===== src/rtl/rvc_asap_fpga_in_cond.sv =====
// rvc_asap_fpga_in_cond: synchronizes and debounces two buttons and ten switches, with press and change pulses
module rvc_asap_fpga_in_cond #(
    parameter int DEBOUNCE_CYCLES   = 500000,
    parameter bit BUTTON_ACTIVE_LOW = 1'b1
) (
    input  logic       Clock,
    input  logic       Rst,
    input  logic       RawButton_0,
    input  logic       RawButton_1,
    input  logic [9:0] RawSwitch,
    output logic       Button_0,
    output logic       Button_1,
    output logic [9:0] Switch,
    output logic       Button0Press,
    output logic       Button1Press,
    output logic       SwitchChange
);
    localparam int CW = $clog2(DEBOUNCE_CYCLES + 1);
    localparam logic [CW-1:0] LAST = CW'(DEBOUNCE_CYCLES - 1);
    localparam logic [11:0] INV = {10'b0, {2{BUTTON_ACTIVE_LOW}}};
    logic [11:0] w_raw, w_n, w_commit;
    logic [11:0] r_s1, r_s, r_q;
    logic        r_b0p, r_b1p, r_swc;
    assign w_raw = {RawSwitch, RawButton_1, RawButton_0};
    assign w_n   = r_s ^ INV;
    always_ff @(posedge Clock) begin
        if (Rst) begin
            r_s1  <= INV;
            r_s   <= INV;
            r_q   <= '0;
            r_b0p <= 1'b0;
            r_b1p <= 1'b0;
            r_swc <= 1'b0;
        end else begin
            r_s1  <= w_raw;
            r_s   <= r_s1;
            r_q   <= (r_q & ~w_commit) | (w_n & w_commit);
            r_b0p <= w_commit[0] & w_n[0];
            r_b1p <= w_commit[1] & w_n[1];
            r_swc <= |w_commit[11:2];
        end
    end
    genvar c;
    generate
        for (c = 0; c < 12; c++) begin : g_ch
            logic [CW-1:0] r_cnt;
            assign w_commit[c] = (w_n[c] != r_q[c]) && (r_cnt == LAST);
            always_ff @(posedge Clock) begin
                if (Rst)
                    r_cnt <= '0;
                else
                    r_cnt <= (w_n[c] == r_q[c] || w_commit[c]) ? '0 : r_cnt + 1'b1;
            end
        end
    endgenerate
    assign Button_0     = r_q[0];
    assign Button_1     = r_q[1];
    assign Switch       = r_q[11:2];
    assign Button0Press = r_b0p;
    assign Button1Press = r_b1p;
    assign SwitchChange = r_swc;
endmodule


===== config.mk =====
export PLATFORM = ihp-sg13g2
export DESIGN_NAME = rvc_asap_fpga_in_cond
export DESIGN_NICKNAME = d
export VERILOG_FILES = /design/src/rtl/rvc_asap_fpga_in_cond.sv
export SDC_FILE = /design/constraint.sdc
export NUM_CORES = 1
export LEC_CHECK = 0
export ABC_CLOCK_PERIOD_IN_PS = 2600
export BUFFER_PORTS_ARGS = -buffer_cell sg13g2_buf_2
export CORE_MARGIN = 20
export CORE_UTILIZATION = 60
export DETAILED_ROUTE_END_ITERATION = 10
export PLACE_DENSITY = 0.79
export SYNTH_ARGS = -nofsm -noshare
export SYNTH_HDL_FRONTEND = slang
export SYNTH_SLANG_ARGS = --single-unit

===== constraint.sdc =====
create_clock -name Clock -period 2.6 [get_ports Clock]
set_clock_uncertainty 0.15 [all_clocks]
set_input_delay 0.52 -clock Clock [delete_from_list [all_inputs] [get_ports Clock]]
set_output_delay 0.52 -clock Clock [all_outputs]
set_load 0.02 [all_outputs]

===== ihp-sg13g2_excerpts/config.mk =====
# Some lines of ihp-sg13g2/config.mk
# A value set with ?= is a default, which the design's own settings replace.
export DONT_USE_CELLS += \
sg13g2_lgcp_1 \
sg13g2_sighold \
sg13g2_slgcp_1 \
sg13g2_dfrbp_2
export MIN_ROUTING_LAYER    ?= Metal2
export MAX_ROUTING_LAYER    ?= Metal5

===== ihp-sg13g2_excerpts/tech.lef =====
# Some lines of ihp-sg13g2/lef/sg13g2_tech.lef
LAYER Metal2
  TYPE ROUTING ;
  DIRECTION VERTICAL ;
  PITCH 0.48 ;
  WIDTH 0.20 ;
END Metal2
LAYER Metal3
  TYPE ROUTING ;
  DIRECTION HORIZONTAL ;
  PITCH 0.42 ;
  WIDTH 0.20 ;
END Metal3
LAYER Metal4
  TYPE ROUTING ;
  DIRECTION VERTICAL ;
  PITCH 0.48 ;
  WIDTH 0.20 ;
END Metal4
LAYER Metal5
  TYPE ROUTING ;
  DIRECTION HORIZONTAL ;
  PITCH 0.42 ;
  WIDTH 0.20 ;
END Metal5
# Some lines of ihp-sg13g2/lef/sg13g2_stdcell.lef
SITE CoreSite
  CLASS CORE ;
  SIZE 0.48 BY 3.78 ;
END CoreSite

===== ihp-sg13g2_excerpts/setRC.tcl =====
# Some lines of ihp-sg13g2/setRC.tcl
# kohm/um and pF/um, for estimates until the routed wires are extracted.
set_layer_rc -layer Metal2 -resistance 2.53519E-03 -capacitance 1.69121E-04
set_layer_rc -layer Metal3 -resistance 1.54329E-03 -capacitance 1.82832E-04
set_layer_rc -layer Metal4 -resistance 6.31424E-04 -capacitance 1.66454E-04
set_layer_rc -layer Metal5 -resistance 6.84051E-04 -capacitance 8.57431E-05
set_wire_rc -signal -resistance 2.07259E-03 -capacitance 1.73072E-04
set_wire_rc -clock -resistance 2.48603E-03 -capacitance 1.44812E-04

===== ihp-sg13g2_excerpts/cells.lib =====
/* Excerpt of the cell library that the flow read, with its values unchanged. It holds, for a
   selection of cell families, the type with the most total area after synthesis (run 1). It also
   covers part of the worst setup path after synthesis (run 1). Some of that path's arcs have their
   delay table, with only the index points near the path's slews and loads. Of an arc's conditions,
   only those that set its delay on the path are kept. Other cells, attributes and tables are
   omitted. */
/* ihp-sg13g2/lib/sg13g2_stdcell_typ_1p20V_25C.lib */
library (sg13g2_stdcell_typ_1p20V_25C) {
  delay_model : table_lookup;
  capacitive_load_unit (1,pf);
  leakage_power_unit : "1pW";
  time_unit : "1ns";
  voltage_unit : "1V";
  nom_temperature : 25;
  nom_voltage : 1.2;
  operating_conditions (sg13g2_stdcell_typ_1p20V_25C) {
    process : 1;
    temperature : 25;
    voltage : 1.2;
  }
  lu_table_template (TIMING_DELAY_7x7ds1) {
    variable_1 : input_net_transition;
    variable_2 : total_output_net_capacitance;
  }
  cell (sg13g2_and4_1) {
    area : 14.5152;
    pin (X) {
      direction : "output";
      function : "(A*B*C*D)";
      timing () {
        related_pin : "B";
        timing_sense : positive_unate;
        timing_type : combinational;
        cell_rise (TIMING_DELAY_7x7ds1) {
          index_1 ("0.0186, 0.0966");
          index_2 ("0.001, 0.0234, 0.039");
          values ( \
            "0.127583, 0.210797, 0.255763", \
            "0.157046, 0.240545, 0.285983" \
          );
        }
      }
      timing () {
        related_pin : "C";
        timing_sense : positive_unate;
        timing_type : combinational;
        cell_rise (TIMING_DELAY_7x7ds1) {
          index_1 ("0.0186, 0.0966, 0.174");
          index_2 ("0.001, 0.0234");
          values ( \
            "0.135677, 0.218892", \
            "0.163985, 0.247489", \
            "0.185561, 0.270213" \
          );
        }
      }
    }
    pin (A) {
      direction : "input";
      capacitance : 0.00236977;
    }
    pin (B) {
      direction : "input";
      capacitance : 0.00249579;
    }
    pin (C) {
      direction : "input";
      capacitance : 0.00249119;
    }
    pin (D) {
      direction : "input";
      capacitance : 0.00249915;
    }
  }
  cell (sg13g2_buf_2) {
    area : 9.072;
    pin (X) {
      direction : "output";
      function : "A";
      timing () {
        related_pin : "A";
        timing_sense : positive_unate;
        timing_type : combinational;
        cell_rise (TIMING_DELAY_7x7ds1) {
          index_1 ("0.0186, 0.0966");
          index_2 ("0.001, 0.0468, 0.078");
          values ( \
            "0.0560683, 0.126202, 0.169967", \
            "0.0935084, 0.164723, 0.20844" \
          );
        }
      }
    }
    pin (A) {
      direction : "input";
      capacitance : 0.00261926;
    }
  }
  cell (sg13g2_dfrbpq_1) {
    area : 48.9888;
    cell_leakage_power : 510.516;
    pin (Q) {
      direction : "output";
      function : "IQ";
      timing () {
        related_pin : "CLK";
        timing_sense : non_unate;
        timing_type : rising_edge;
        cell_rise (TIMING_DELAY_7x7ds1) {
          index_1 ("0.0186, 0.0966");
          index_2 ("0.001, 0.0234");
          values ( \
            "0.156312, 0.221556", \
            "0.193883, 0.259702" \
          );
        }
      }
    }
    pin (CLK) {
      direction : "input";
      capacitance : 0.00276968;
    }
    pin (D) {
      direction : "input";
      capacitance : 0.00141962;
    }
    pin (RESET_B) {
      direction : "input";
      capacitance : 0.00508666;
    }
    ff (IQ,IQN) {
      clear : "RESET_B'";
      clocked_on : "CLK";
      next_state : "D";
    }
  }
  cell (sg13g2_nand4_1) {
    area : 10.8864;
    pin (Y) {
      direction : "output";
      function : "!(A*B*C*D)";
      timing () {
        related_pin : "D";
        timing_sense : negative_unate;
        timing_type : combinational;
        cell_fall (TIMING_DELAY_7x7ds1) {
          index_1 ("0.0186, 0.0966, 0.174");
          index_2 ("0.001, 0.0234");
          values ( \
            "0.0829563, 0.26089", \
            "0.108794, 0.289985", \
            "0.1265, 0.313436" \
          );
        }
      }
    }
    pin (A) {
      direction : "input";
      capacitance : 0.00287103;
    }
    pin (B) {
      direction : "input";
      capacitance : 0.00301034;
    }
    pin (C) {
      direction : "input";
      capacitance : 0.00302907;
    }
    pin (D) {
      direction : "input";
      capacitance : 0.00299934;
    }
  }
  cell (sg13g2_nor2_1) {
    area : 7.2576;
    cell_leakage_power : 82.9235;
    pin (Y) {
      direction : "output";
      function : "!(A+B)";
      timing () {
        related_pin : "B";
        timing_sense : negative_unate;
        timing_type : combinational;
        cell_rise (TIMING_DELAY_7x7ds1) {
          index_1 ("0.0186, 0.0966, 0.174");
          index_2 ("0.001, 0.0234");
          values ( \
            "0.0354437, 0.167884", \
            "0.0583183, 0.203188", \
            "0.0706742, 0.236449" \
          );
        }
      }
    }
    pin (A) {
      direction : "input";
      capacitance : 0.00304068;
    }
    pin (B) {
      direction : "input";
      capacitance : 0.00291906;
    }
  }
  cell (sg13g2_xor2_1) {
    area : 14.5152;
    cell_leakage_power : 184.817;
    pin (X) {
      direction : "output";
      function : "(A^B)";
      timing () {
        related_pin : "B";
        timing_sense : positive_unate;
        timing_type : combinational;
        when : "!A";
        cell_fall (TIMING_DELAY_7x7ds1) {
          index_1 ("0.0966, 0.174, 0.3294");
          index_2 ("0.001, 0.0234, 0.039");
          values ( \
            "0.112178, 0.174534, 0.210026", \
            "0.133433, 0.197358, 0.233275", \
            "0.163567, 0.230612, 0.266597" \
          );
        }
      }
    }
    pin (A) {
      direction : "input";
      capacitance : 0.00574527;
    }
    pin (B) {
      direction : "input";
      capacitance : 0.00513561;
    }
  }
}

Yosys cells after proc, flatten, opt, wreduce, memory -nomap -nowiden
Index checks and enable logic that the tools add are counted.

Register bits after elaboration: 267. Input port bits: 14. Logic and storage cells: 110.

Add/sub/neg operators: 12. Equality and inequality tests: 36. Bitwise logic cells: 7. Reductions and logical operators: 37.

Operator list (number): $add 19x1->19 const B (12); $eq 19x19->1 const B (12); $and 12x12->12 (2); $reduce_or 2->1 (12); $eq 1x1->1 (12); $logic_and 1x1->1 (12); $logic_or 1x1->1 (12); $ne 1x1->1 (12); $not 12->12 (1); $or 12x12->12 (1); $reduce_or 10->1 (1); $and 1x1->1 (2); $not 2->2 (1).

Longest topological paths before layout
Gate-level depths: netlist (run 1).

Depth in word-level cells: 6. Mapped depth: 9. Depth with buffers taken out: 6.

Least setup slack after synthesis (run 1)
No wires, ideal clock.

Path type: reg-to-reg. From: register g_ch[4].r_cnt[1]. To: register g_ch[4].r_cnt[17]. Setup time: 121 ps. Arrival: 1226 ps. Data required time: 2329 ps. Slack: 1103 ps. Cell stages (with the launch flop): 10. Buffers on the path: 3. Path through: dfrbpq_1 > and4_1 > buf_2 > and4_1 > buf_2 > and4_1 > buf_1 > nand4_1 > xor2_1 > nor2_1.

Word-level cells in the longest chain between the ends: 4. Elaborated cells between the ends (all ways): 5. Those cells by class: 1 x add/sub; 1 x eq/ne; 3 x reduce/logical.

Ends and longest elaborated chain: start, declared (line 46) `logic [CW-1:0] r_cnt;`; start signal, assigned (line 52) `r_cnt <= (w_n[c] == r_q[c] || w_commit[c]) ? '0 : r_cnt + 1'b1;`; branches (longest 4 deep; another with $add 19x1->19).

Several ways; the timed one is not identified. A chain may end at the register's enable or synchronous reset.

Worst setup path in the final report (run 1)
From: register g_ch[6].r_cnt[0]. To: register g_ch[6].r_cnt[2].

Word-level cells in the longest chain between the ends: 4. Elaborated cells between the ends (all ways): 5. Those cells by class: 1 x add/sub; 1 x eq/ne; 3 x reduce/logical.

Ends and longest elaborated chain (line): start, declared (46); start signal, assigned (52); branches (longest 4 deep; another with $add 19x1->19).

Several ways; the timed one is not identified.

Cells and area after synthesis (run 1), for the excerpt's cell types
Cells by type: dfrbpq_1 (number 267, area 13080.0 um^2); nor2_1 (number 252, area 1828.9 um^2); xor2_1 (number 112, area 1625.7 um^2); nand4_1 (number 42, area 457.2 um^2); and4_1 (number 18, area 261.3 um^2); buf_2 (number 28, area 254.0 um^2); types not in the excerpt (23) (number 527, area 5356.1 um^2); total (number 1246, area 22863.3 um^2).

Worst setup path after synthesis (run 1), arc by arc
No wires, ideal clock.

Path type: reg-to-reg. Launch clock arrival: 0.0000 ns.

Arcs: dfrbpq_1 (timing arc CLK to Q, transitions rise to rise, slew at the input 0.0000 ns, fanout 4, load 0.0138 pF, arc delay 0.1847 ns, output arrival 0.1847 ns); and4_1 (timing arc B to X, transitions rise to rise, slew at the input 0.0665 ns, fanout 1, load 0.0027 pF, arc delay 0.1519 ns, output arrival 0.3366 ns); buf_2 (timing arc A to X, transitions rise to rise, slew at the input 0.0381 ns, fanout 5, load 0.0170 pF, arc delay 0.0900 ns, output arrival 0.4265 ns); and4_1 (timing arc C to X, transitions rise to rise, slew at the input 0.0466 ns, fanout 1, load 0.0027 pF, arc delay 0.1520 ns, output arrival 0.5786 ns); buf_2 (timing arc A to X, transitions rise to rise, slew at the input 0.0381 ns, fanout 6, load 0.0193 pF, arc delay 0.0936 ns, output arrival 0.6722 ns); and4_1 (timing arc B to X, transitions rise to rise, slew at the input 0.0511 ns, fanout 1, load 0.0023 pF, arc delay 0.1447 ns, output arrival 0.8168 ns); buf_1 (timing arc A to X, transitions rise to rise, slew at the input 0.0363 ns, fanout 5, load 0.0175 pF, arc delay 0.1058 ns, output arrival 0.9226 ns); nand4_1 (timing arc D to Y, transitions rise to fall, slew at the input 0.0806 ns, fanout 1, load 0.0050 pF, arc delay 0.1362 ns, output arrival 1.0588 ns); xor2_1 (timing arc B to X, transitions fall to fall, slew at the input 0.1020 ns, fanout 1, load 0.0028 pF, arc delay 0.1188 ns, output arrival 1.1776 ns); nor2_1 (timing arc B to Y, transitions fall to rise, slew at the input 0.0527 ns, fanout 1, load 0.0014 pF, arc delay 0.0480 ns, output arrival 1.2256 ns).

Arrival: 1.2256 ns. Data required time: 2.3285 ns. Slack: 1.1030 ns.

==> flow_summary.toml, run 1 <==
[run_status]
status = "complete, no violations"

[die]
dieArea_mm2 = 0.0553
die_y_um = 235
row_count = 50
fp.dieW_um = 235
top_level_ports = 29
start_util_pct = 62.1
nWellTaps = 0
core_mm2 = 0.0368

[drt]
wire_per_inst_um = 18.7
via_per_inst = 5.25
ant_nets = 0
route.metal4.wl_um = 486
drc = 0
drtPass1Iterations = 4
routed-via-count = 8232
metal3WireLength_um = 11600
wl_um = 29400
first_iter_violations = 384
drt-metal2-wl_um = 17300

[clock_network]
clock-root-buffer = "buf_8"
htree_levels = 3
post-cts-setup-buffer-count = 0
cts_tree = "built"
holdBufCountCts = 0
clock_latency_ns = 0.30
cts_sinks = 267
numCtsBuffers = 43
path_clk_slew_ns = 0.02
post_cts_resized = 0
clockBufferDepth = 3

[timing]
finalHoldViolations = 0
worstMarginPinSlew_ns = 0.476
setup_slack_ns = 0.686
drv_fanout = 0
slew_headroom_pct = 81.0
rsz0062_at_grt = "no"
fmax_mhz = 523
final_max_slew_viol_count = 0
setup_viol = 0
period_share_pct = 73.6
finalCriticalPeriod_ns = 1.91
final.setup.tns_ns = 0
whs_ns = 0.106

[synth]
synth_ff_type = "dfrbpq_1"
post_synth_instance_area_mm2 = 0.0229
yosys_warnings = 1
synth_seq_cells = 267
syn_avg_cell_area_um2 = 18.3
syn-instance-count = 1246
ys_types = 29
seq_area_frac_synth_pct = 57.2

[critical_path]
worst_setup_path_start_kind = "register"
endpoint_kind = "register"
crit_required_ns = 2.63
crit_type = "register to register"
r2r_setup_slack_ns = 0.69
worstPathMaxFanout = 8
worstPathArrival_ns = 1.94

[finish]
regArea_mm2 = 0.0131
syn2layout_area_growth_pct = 17.3
layout.nets = 1577
nFillCells = 1586
drive_above_1_share_pct = 5.68
diodes = 0
multiInputGateArea_mm2 = 0.00900
postLayoutCoreUtil_pct = 72.8
stdcell_count = 1568

[power]
p_leak_nw = 769
ir_worst_vdd_v = 0.00564
p_per_area_mw_per_mm2 = 351

[flow_run]
cap_violations = 0

[place]
gp_congestion = 0.471
portBuffers = 28
post-place-ws_ns = 0.647
place_inst = 1518
hpwlAfterDp_um = 21100

[global_routing]
grtUsageTotal_pct = 7.15
grt_pass1_wl_um = 49300
gr-total-overflow = 0
grt_max_degree = 9
antenna_found_initial = 0
grt_pass1_vias = 8536

[min_path]
hold_path.class = "register to register"
[flip-flops by register name, indices dropped and copies added (netlist names)]
name          flops
SwitchChange      1
g_ch.r_cnt      228
Button0Press      1
Button1Press      1
r_s              12
r_s1             12
r_q              12
[area by class of cell]
cell class / count / area share, %
Clock buffer: 50 / 7.72
Multi-Input combinational cell: 878 / 33.5
Timing Repair Buffer: 60 / 1.82
Tie cell: 267 / 7.22
Sequential cell: 267 / 48.8
Inverter: 46 / 0.933
[routing by layer]
layer | global-route usage (%) | part of all wire, %
Metal2 | 18.8 | 59
Metal3 | 10.6 | 40
Metal4 | 0.135 | 1.7
Metal5 | 0 | 0
[worst max-delay path, cell delays in order, from the launching register on]
cell	delay [ns]
dfrbpq_1	0.23
and4_1	0.23
nand2_1	0.10
nor4_1	0.43
nand2b_1	0.21
buf_1	0.19
buf_1	0.19
nor2_1	0.07
[synth_stat cells (22+ instances only)]
library cell	count	area (um2)
dfrbpq_1	267	13100
buf_2	28	254
nor3_1	23	209
nor2b_1	27	245
and2_1	22	200
nand4_1	42	457
nor4_1	29	316
inv_1	46	250
nor2_1	252	1830
nand3_1	67	608
nand2_1	90	653
xnor2_1	111	1610
xor2_1	112	1630
[through the flow]
stage | power, W | area, um2
4_1_cts | 0.00947 | 26800
2_1_floorplan | 0.00571 | 24800
6_report | 0.00942 | 26800
3_3_place_gp | 0.00573 | 24800
5_1_grt | 0.00964 | 26800
3_5_place_dp | 0.00573 | 24800
[power by group]
| part | internal, W | total [W] | switching, W |
|---|---|---|---|
| Sequential | 0.00558 | 0.00559 | 0.00000884 |
| Combinational | 0.0000237 | 0.000103 | 0.0000787 |
| Clock | 0.00253 | 0.00372 | 0.00119 |
| Total | 0.00814 | 0.00942 | 0.00128 |
[logic make-up after synthesis]
| kind of cell | count (synthesis) | synth area share, % |
|---|---|---|
| buffers and inverters | 100 | 3.40 |
| other | 1 | 0.0317 |
| AOI/OAI and AO/OA | 21 | 0.849 |
| and+or+nand+nor | 634 | 24.4 |
| DFF | 267 | 57.2 |
| xor gates and xnor gates | 223 | 14.2 |
[cell usage in the layout (no fill, tap or decap)]
cell and instances:
xnor2_1 111, nand4_1 42, inv_1 46, nand3b_1 1, or3_1 3, a21o_1 1
or2_1 11, and3_1 13, o21ai_1 2, a21oi_1 18, buf_8 9, xor2_1 112
tiehi 267, and4_1 18, nand2_1 90, dfrbpq_1 267, nor2b_1 27, nand2b_1 19
nor4_1 29, or4_1 7, and2_1 22, buf_2 29, buf_1 31, nor3_1 23
nor2_1 252, nand3_1 67, nor4_2 7, nor3_2 3, buf_16 41
[worst paths after layout]
| check | to | start | cells past startpoint |
|---|---|---|---|
| setup reg to reg | g_ch[6].r_cnt[2]$_SDFF_PP0_ | g_ch[6].r_cnt[0]$_SDFF_PP0_ | 7 |
| hold / removal | r_s[8]$_SDFF_PP0_ | r_s1[8]$_SDFF_PP0_ | 1 |
| setup / recovery | g_ch[6].r_cnt[2]$_SDFF_PP0_ | g_ch[6].r_cnt[0]$_SDFF_PP0_ | 7 |
| hold reg to reg | r_s[8]$_SDFF_PP0_ | r_s1[8]$_SDFF_PP0_ | 1 |
No activity file was read; power rests on OpenSTA's default activity.
==> inputs of run 2 (changes only) <==
ABC_CLOCK_PERIOD_IN_PS = 1900   (was 2600)
clock period = 1.9 ns   (was 2.6 ns; I/O delays follow)
==> flow_summary.toml, run 2 (synthesized netlist as in run 1, its figures left out) <==
[timing]
worstMarginPinSlew_ns = 0.385
setup_viol = 0
slew_headroom_pct = 84.6
drv_fanout = 0
final.setup.tns_ns = 0
rsz0062_at_grt = "no"
whs_ns = 0.0836
finalHoldViolations = 0
finalCriticalPeriod_ns = 1.73
final_max_slew_viol_count = 0
fmax_mhz = 579
period_share_pct = 90.8

[clock_network]
cts_tree = "built"
clock_latency_ns = 0.30
numCtsBuffers = 43
htree_levels = 3
clock-root-buffer = "buf_8"
path_clk_slew_ns = 0.02
holdBufCountCts = 0
post_cts_resized = 0
post-cts-setup-buffer-count = 0
clockBufferDepth = 3
cts_sinks = 267

[critical_path]
worst_setup_path_start_kind = "register"
worstPathArrival_ns = 1.75
cpMaxStageDelayCell = "nor4_2"
r2r-start = "g_ch[10].r_cnt[0]$_SDFF_PP0_"
path_common_cell = "nand4_1"
crit_required_ns = 1.93
cpPeakStageDelay_ns = 0.30
worstPathMaxFanout = 5
worstPathCellList = "nand4_1 -> nor4_2 -> nand4_1 -> nor3_1 -> xnor2_1 -> nor2_1"
r2r_cells = 6
worst_r2r_endpoint = "g_ch[10].r_cnt[17]$_SDFF_PP0_"
r2r_setup_slack_ns = 0.17
endpoint_kind = "register"
crit_type = "register to register"

[drt]
first_iter_violations = 356
wl_um = 29600
drc = 0
via_per_inst = 5.21
ant_nets = 0
wire_per_inst_um = 18.8
drtPass1Iterations = 4
routed-via-count = 8225

[die]
core_mm2 = 0.0368
nWellTaps = 0
top_level_ports = 29
fp.dieW_um = 235
start_util_pct = 62.1
die_y_um = 235
row_count = 50
dieArea_mm2 = 0.0553

[power]
p_sw_share_pct = 13.5
ir_worst_vdd_v = 0.00613
p_clk_share_pct = 39.5
power_switching_w = 0.00174
power_frac_comb_pct = 1.1
seq_power_share_pct = 59.4
p_int_w = 0.0111
p_leak_nw = 767
p_per_area_mw_per_mm2 = 478

[place]
gp_congestion = 0.477
portBuffers = 28
hpwlAfterDp_um = 21700
place_inst = 1529

[global_routing]
gr-total-overflow = 0
grtUsageTotal_pct = 7.31
grt_pass1_wl_um = 50000
antenna_found_initial = 0
grt_max_degree = 9
grt_pass1_vias = 8570

[finish]
diodes = 0
drive_above_1_share_pct = 5.89
stdcell_count = 1579
layout.nets = 1588
postLayoutCoreUtil_pct = 73.1
layout_common_cells = "dfrbpq_1 (267), tiehi (267), nor2_1 (252)"
syn2layout_area_growth_pct = 17.8
largest_reg_flops = 228
largest-register = "g_ch.r_cnt"

[run_status]
status = "complete, no violations"

[flow_run]
cap_violations = 0

[min_path]
holdPathEnd = "r_s1[10]$_SDFF_PP0_"
hold_path.class = "input port to register"
holdCritStartpoint = "RawSwitch[8]"
whs_path_depth = 2
-- run 2: worst max-delay path by stage --
stage / startpoint / endpoint / slack, ns / cells after the start
after global placement: g_ch[6].r_cnt[0]$_SDFF_PP0_ / g_ch[6].r_cnt[16]$_SDFF_PP0_ / 0.26 / 7
after global routing: g_ch[10].r_cnt[0]$_SDFF_PP0_ / g_ch[10].r_cnt[14]$_SDFF_PP0_ / 0.01 / 6
after detailed placement: g_ch[10].r_cnt[0]$_SDFF_PP0_ / g_ch[10].r_cnt[17]$_SDFF_PP0_ / 0.21 / 6
after CTS: g_ch[10].r_cnt[0]$_SDFF_PP0_ / g_ch[10].r_cnt[17]$_SDFF_PP0_ / 0.20 / 6
final: g_ch[10].r_cnt[0]$_SDFF_PP0_ / g_ch[10].r_cnt[17]$_SDFF_PP0_ / 0.17 / 6
after floorplan: g_ch[4].r_cnt[1]$_SDFF_PP0_ / g_ch[4].r_cnt[17]$_SDFF_PP0_ / 0.40 / 9
-- run 2: cell type report --
| type | count | area (um2) |
|---|---|---|
| clock buffer | 50 | 2070 |
| timing repair buffer | 71 | 590 |
| inverter | 46 | 250 |
| tie | 267 | 1940 |
| multi-input combinational | 878 | 9000 |
| sequential | 267 | 13100 |
| fill | 1563 | 9900 |
-- run 2: through the flow --
step,instance area [um2],total power [W],worst slack [ns]
after floorplan,24800,0.00782,0.403
after global placement,24900,0.00784,0.255
after detailed placement,24900,0.00785,0.211
after CTS,26900,0.0129,0.204
after global routing,26900,0.0132,0.0129
final,26900,0.0129,0.174
-- run 2: per-layer routing --
metal	global-route usage [%]	up-vias	wire [um]
Metal1	-	4667	-
Metal2	19.5	3464	17700
Metal3	10.7	94	11500
Metal4	0	0	425
Metal5	0	-	0
-- run 2: worst max-delay path: cells and delay by family, from the launching register on --
kind,cells,cell delay [ns]
xor gates and xnor gates,1,0.13
and+or+nand+nor,5,1.11
DFF,1,0.22
-- run 2: power by group through the flow --
stage	registers, W	clock network (W)	logic, W
floorplan	0.00771	0	0.000109
global placement	0.00771	0	0.000132
detailed placement	0.00771	0	0.000134
CTS	0.00765	0.00516	0.000135
global route	0.00765	0.00535	0.000168
finish	0.00765	0.00509	0.000143
==> inputs of run 3 (changes only) <==
CORE_MARGIN = unset   (was 20)
==> flow_summary.toml, run 3 (synthesized netlist as in run 1, its figures left out) <==
[power]
ir_worst_vdd_v = 0.0134
seq_power_share_pct = 59.3
p_clk_share_pct = 39.6
p_leak_nw = 807
power_switching_w = 0.00175
p_sw_share_pct = 13.6
p_int_w = 0.0111
p_per_area_mw_per_mm2 = 479
power_frac_comb_pct = 1.1

[die]
fp.dieW_um = 230
start_util_pct = 60.9
core_mm2 = 0.0376
nWellTaps = 0
dieArea_mm2 = 0.0530
top_level_ports = 29
die_y_um = 230
row_count = 51

[timing]
slew_headroom_pct = 84.2
rsz0062_at_grt = "no"
setup_viol = 0
drv_fanout = 0
period_share_pct = 90.1
finalHoldViolations = 0
final_max_slew_viol_count = 0
worstMarginPinSlew_ns = 0.397
final.setup.tns_ns = 0
finalCriticalPeriod_ns = 1.71
fmax_mhz = 584

[critical_path]
cpPeakStageDelay_ns = 0.38
worstPathCellList = "and4_1 -> nand2_1 -> nor4_1 -> or2_1 -> buf_1 -> nor2_1"
r2r_setup_slack_ns = 0.19
cpMaxStageDelayCell = "nor4_1"
worstPathArrival_ns = 1.74
crit_type = "register to register"
worstPathMaxFanout = 8
worst_setup_path_start_kind = "register"
endpoint_kind = "register"
crit_required_ns = 1.93

[clock_network]
clock-root-buffer = "buf_8"
clockBufferDepth = 3
cts_sinks = 267
post_cts_resized = 0
clock_latency_ns = 0.30
htree_levels = 3
numCtsBuffers = 43
holdBufCountCts = 0
cts_tree = "built"
post-cts-setup-buffer-count = 0
path_clk_slew_ns = 0.03

[finish]
drive_above_1_share_pct = 5.64
layout_common_cells = "dfrbpq_1 (267), tiehi (267), nor2_1 (252)"
stdcell_count = 1577
diodes = 0
nFillCells = 1668
syn2layout_area_growth_pct = 17.7
largest_reg_flops = 228
layout.nets = 1586
largest-register = "g_ch.r_cnt"

[place]
gp_congestion = 0.454
place_inst = 1527
portBuffers = 28
hpwlAfterDp_um = 21300

[drt]
routed-via-count = 8280
wl_um = 29200
drtPass1Iterations = 6
first_iter_violations = 343
ant_nets = 0
via_per_inst = 5.25
drc = 0
wire_per_inst_um = 18.5

[min_path]
hold_path.class = "input port to register"

[global_routing]
grt_pass1_wl_um = 49400
grtUsageTotal_pct = 7.51
grt_max_degree = 9
gr-total-overflow = 0
grt_pass1_vias = 8579
antenna_found_initial = 0

[flow_run]
cap_violations = 0

[run_status]
status = "complete, no violations"
-- run 3: cell types whose count changed in the layout (fill, tap and decap cells not counted) --
cell / before / now
buf_2: 32 / 28
buf_1: 38 / 40
-- run 3: layout make-up --
class | instances | area [um2] | area share [%]
clock buffers | 50 | 2070 | 7.70
inverters | 46 | 250 | 0.931
multi-input cells | 878 | 9000 | 33.4
flip-flops and latches | 267 | 13100 | 48.6
tie cells | 267 | 1940 | 7.20
repair buffers | 69 | 568 | 2.11
-- run 3: worst paths after layout --
check	startpoint	endpoint	depth (start not counted)
hold / removal	RawSwitch[8]	r_s1[10]$_SDFF_PP0_	2
setup / recovery	g_ch[4].r_cnt[0]$_SDFF_PP0_	g_ch[4].r_cnt[9]$_SDFF_PP0_	6
setup reg to reg	g_ch[4].r_cnt[0]$_SDFF_PP0_	g_ch[4].r_cnt[9]$_SDFF_PP0_	6
hold reg to reg	r_s1[9]$_SDFF_PP0_	r_s[9]$_SDFF_PP0_	1
-- run 3: power groups by stage --
| stage | combinational (W) | sequential, W | clock, W |
|---|---|---|---|
| finish | 0.000142 | 0.00765 | 0.00510 |
| global route | 0.000167 | 0.00765 | 0.00535 |
| CTS | 0.000133 | 0.00765 | 0.00516 |
| detailed placement | 0.000133 | 0.00771 | 0 |
| global placement | 0.000132 | 0.00771 | 0 |
| floorplan | 0.000109 | 0.00771 | 0 |
-- run 3: per-layer routing --
layer / vias to the layer above / share of wire [%] / routed length [um] / GRT usage (%)
Metal4: 0 / 0.85 / 250 / 0
Metal2: 3547 / 60 / 17500 / 19.8
Metal3: 66 / 39 / 11500 / 11.1
Metal1: 4667 / - / - / -
Metal5: - / 0 / 0 / 0
-- run 3: per-stage QoR --
step           total power, W  setup WS (ns)  hold slack (ns)  utilization, %  cell area, um2
6_report               0.0129          0.189           0.0802            71.6           26900
2_1_floorplan         0.00782          0.403           0.0964               -           24800
3_3_place_gp          0.00785          0.205           0.0990            66.1           24800
5_1_grt                0.0132         0.0476           0.0412            71.6           26900
3_5_place_dp          0.00785          0.157           0.0997            66.1           24800
4_1_cts                0.0129          0.149           0.0552            71.6           26900
-- run 3: worst max-delay path: cells and delay by family, from the launching register on --
family,cells,cell delay [ns]
buffers and inverters,1,0.19
AND/OR/NAND/NOR,5,1.02
flip-flops,1,0.23
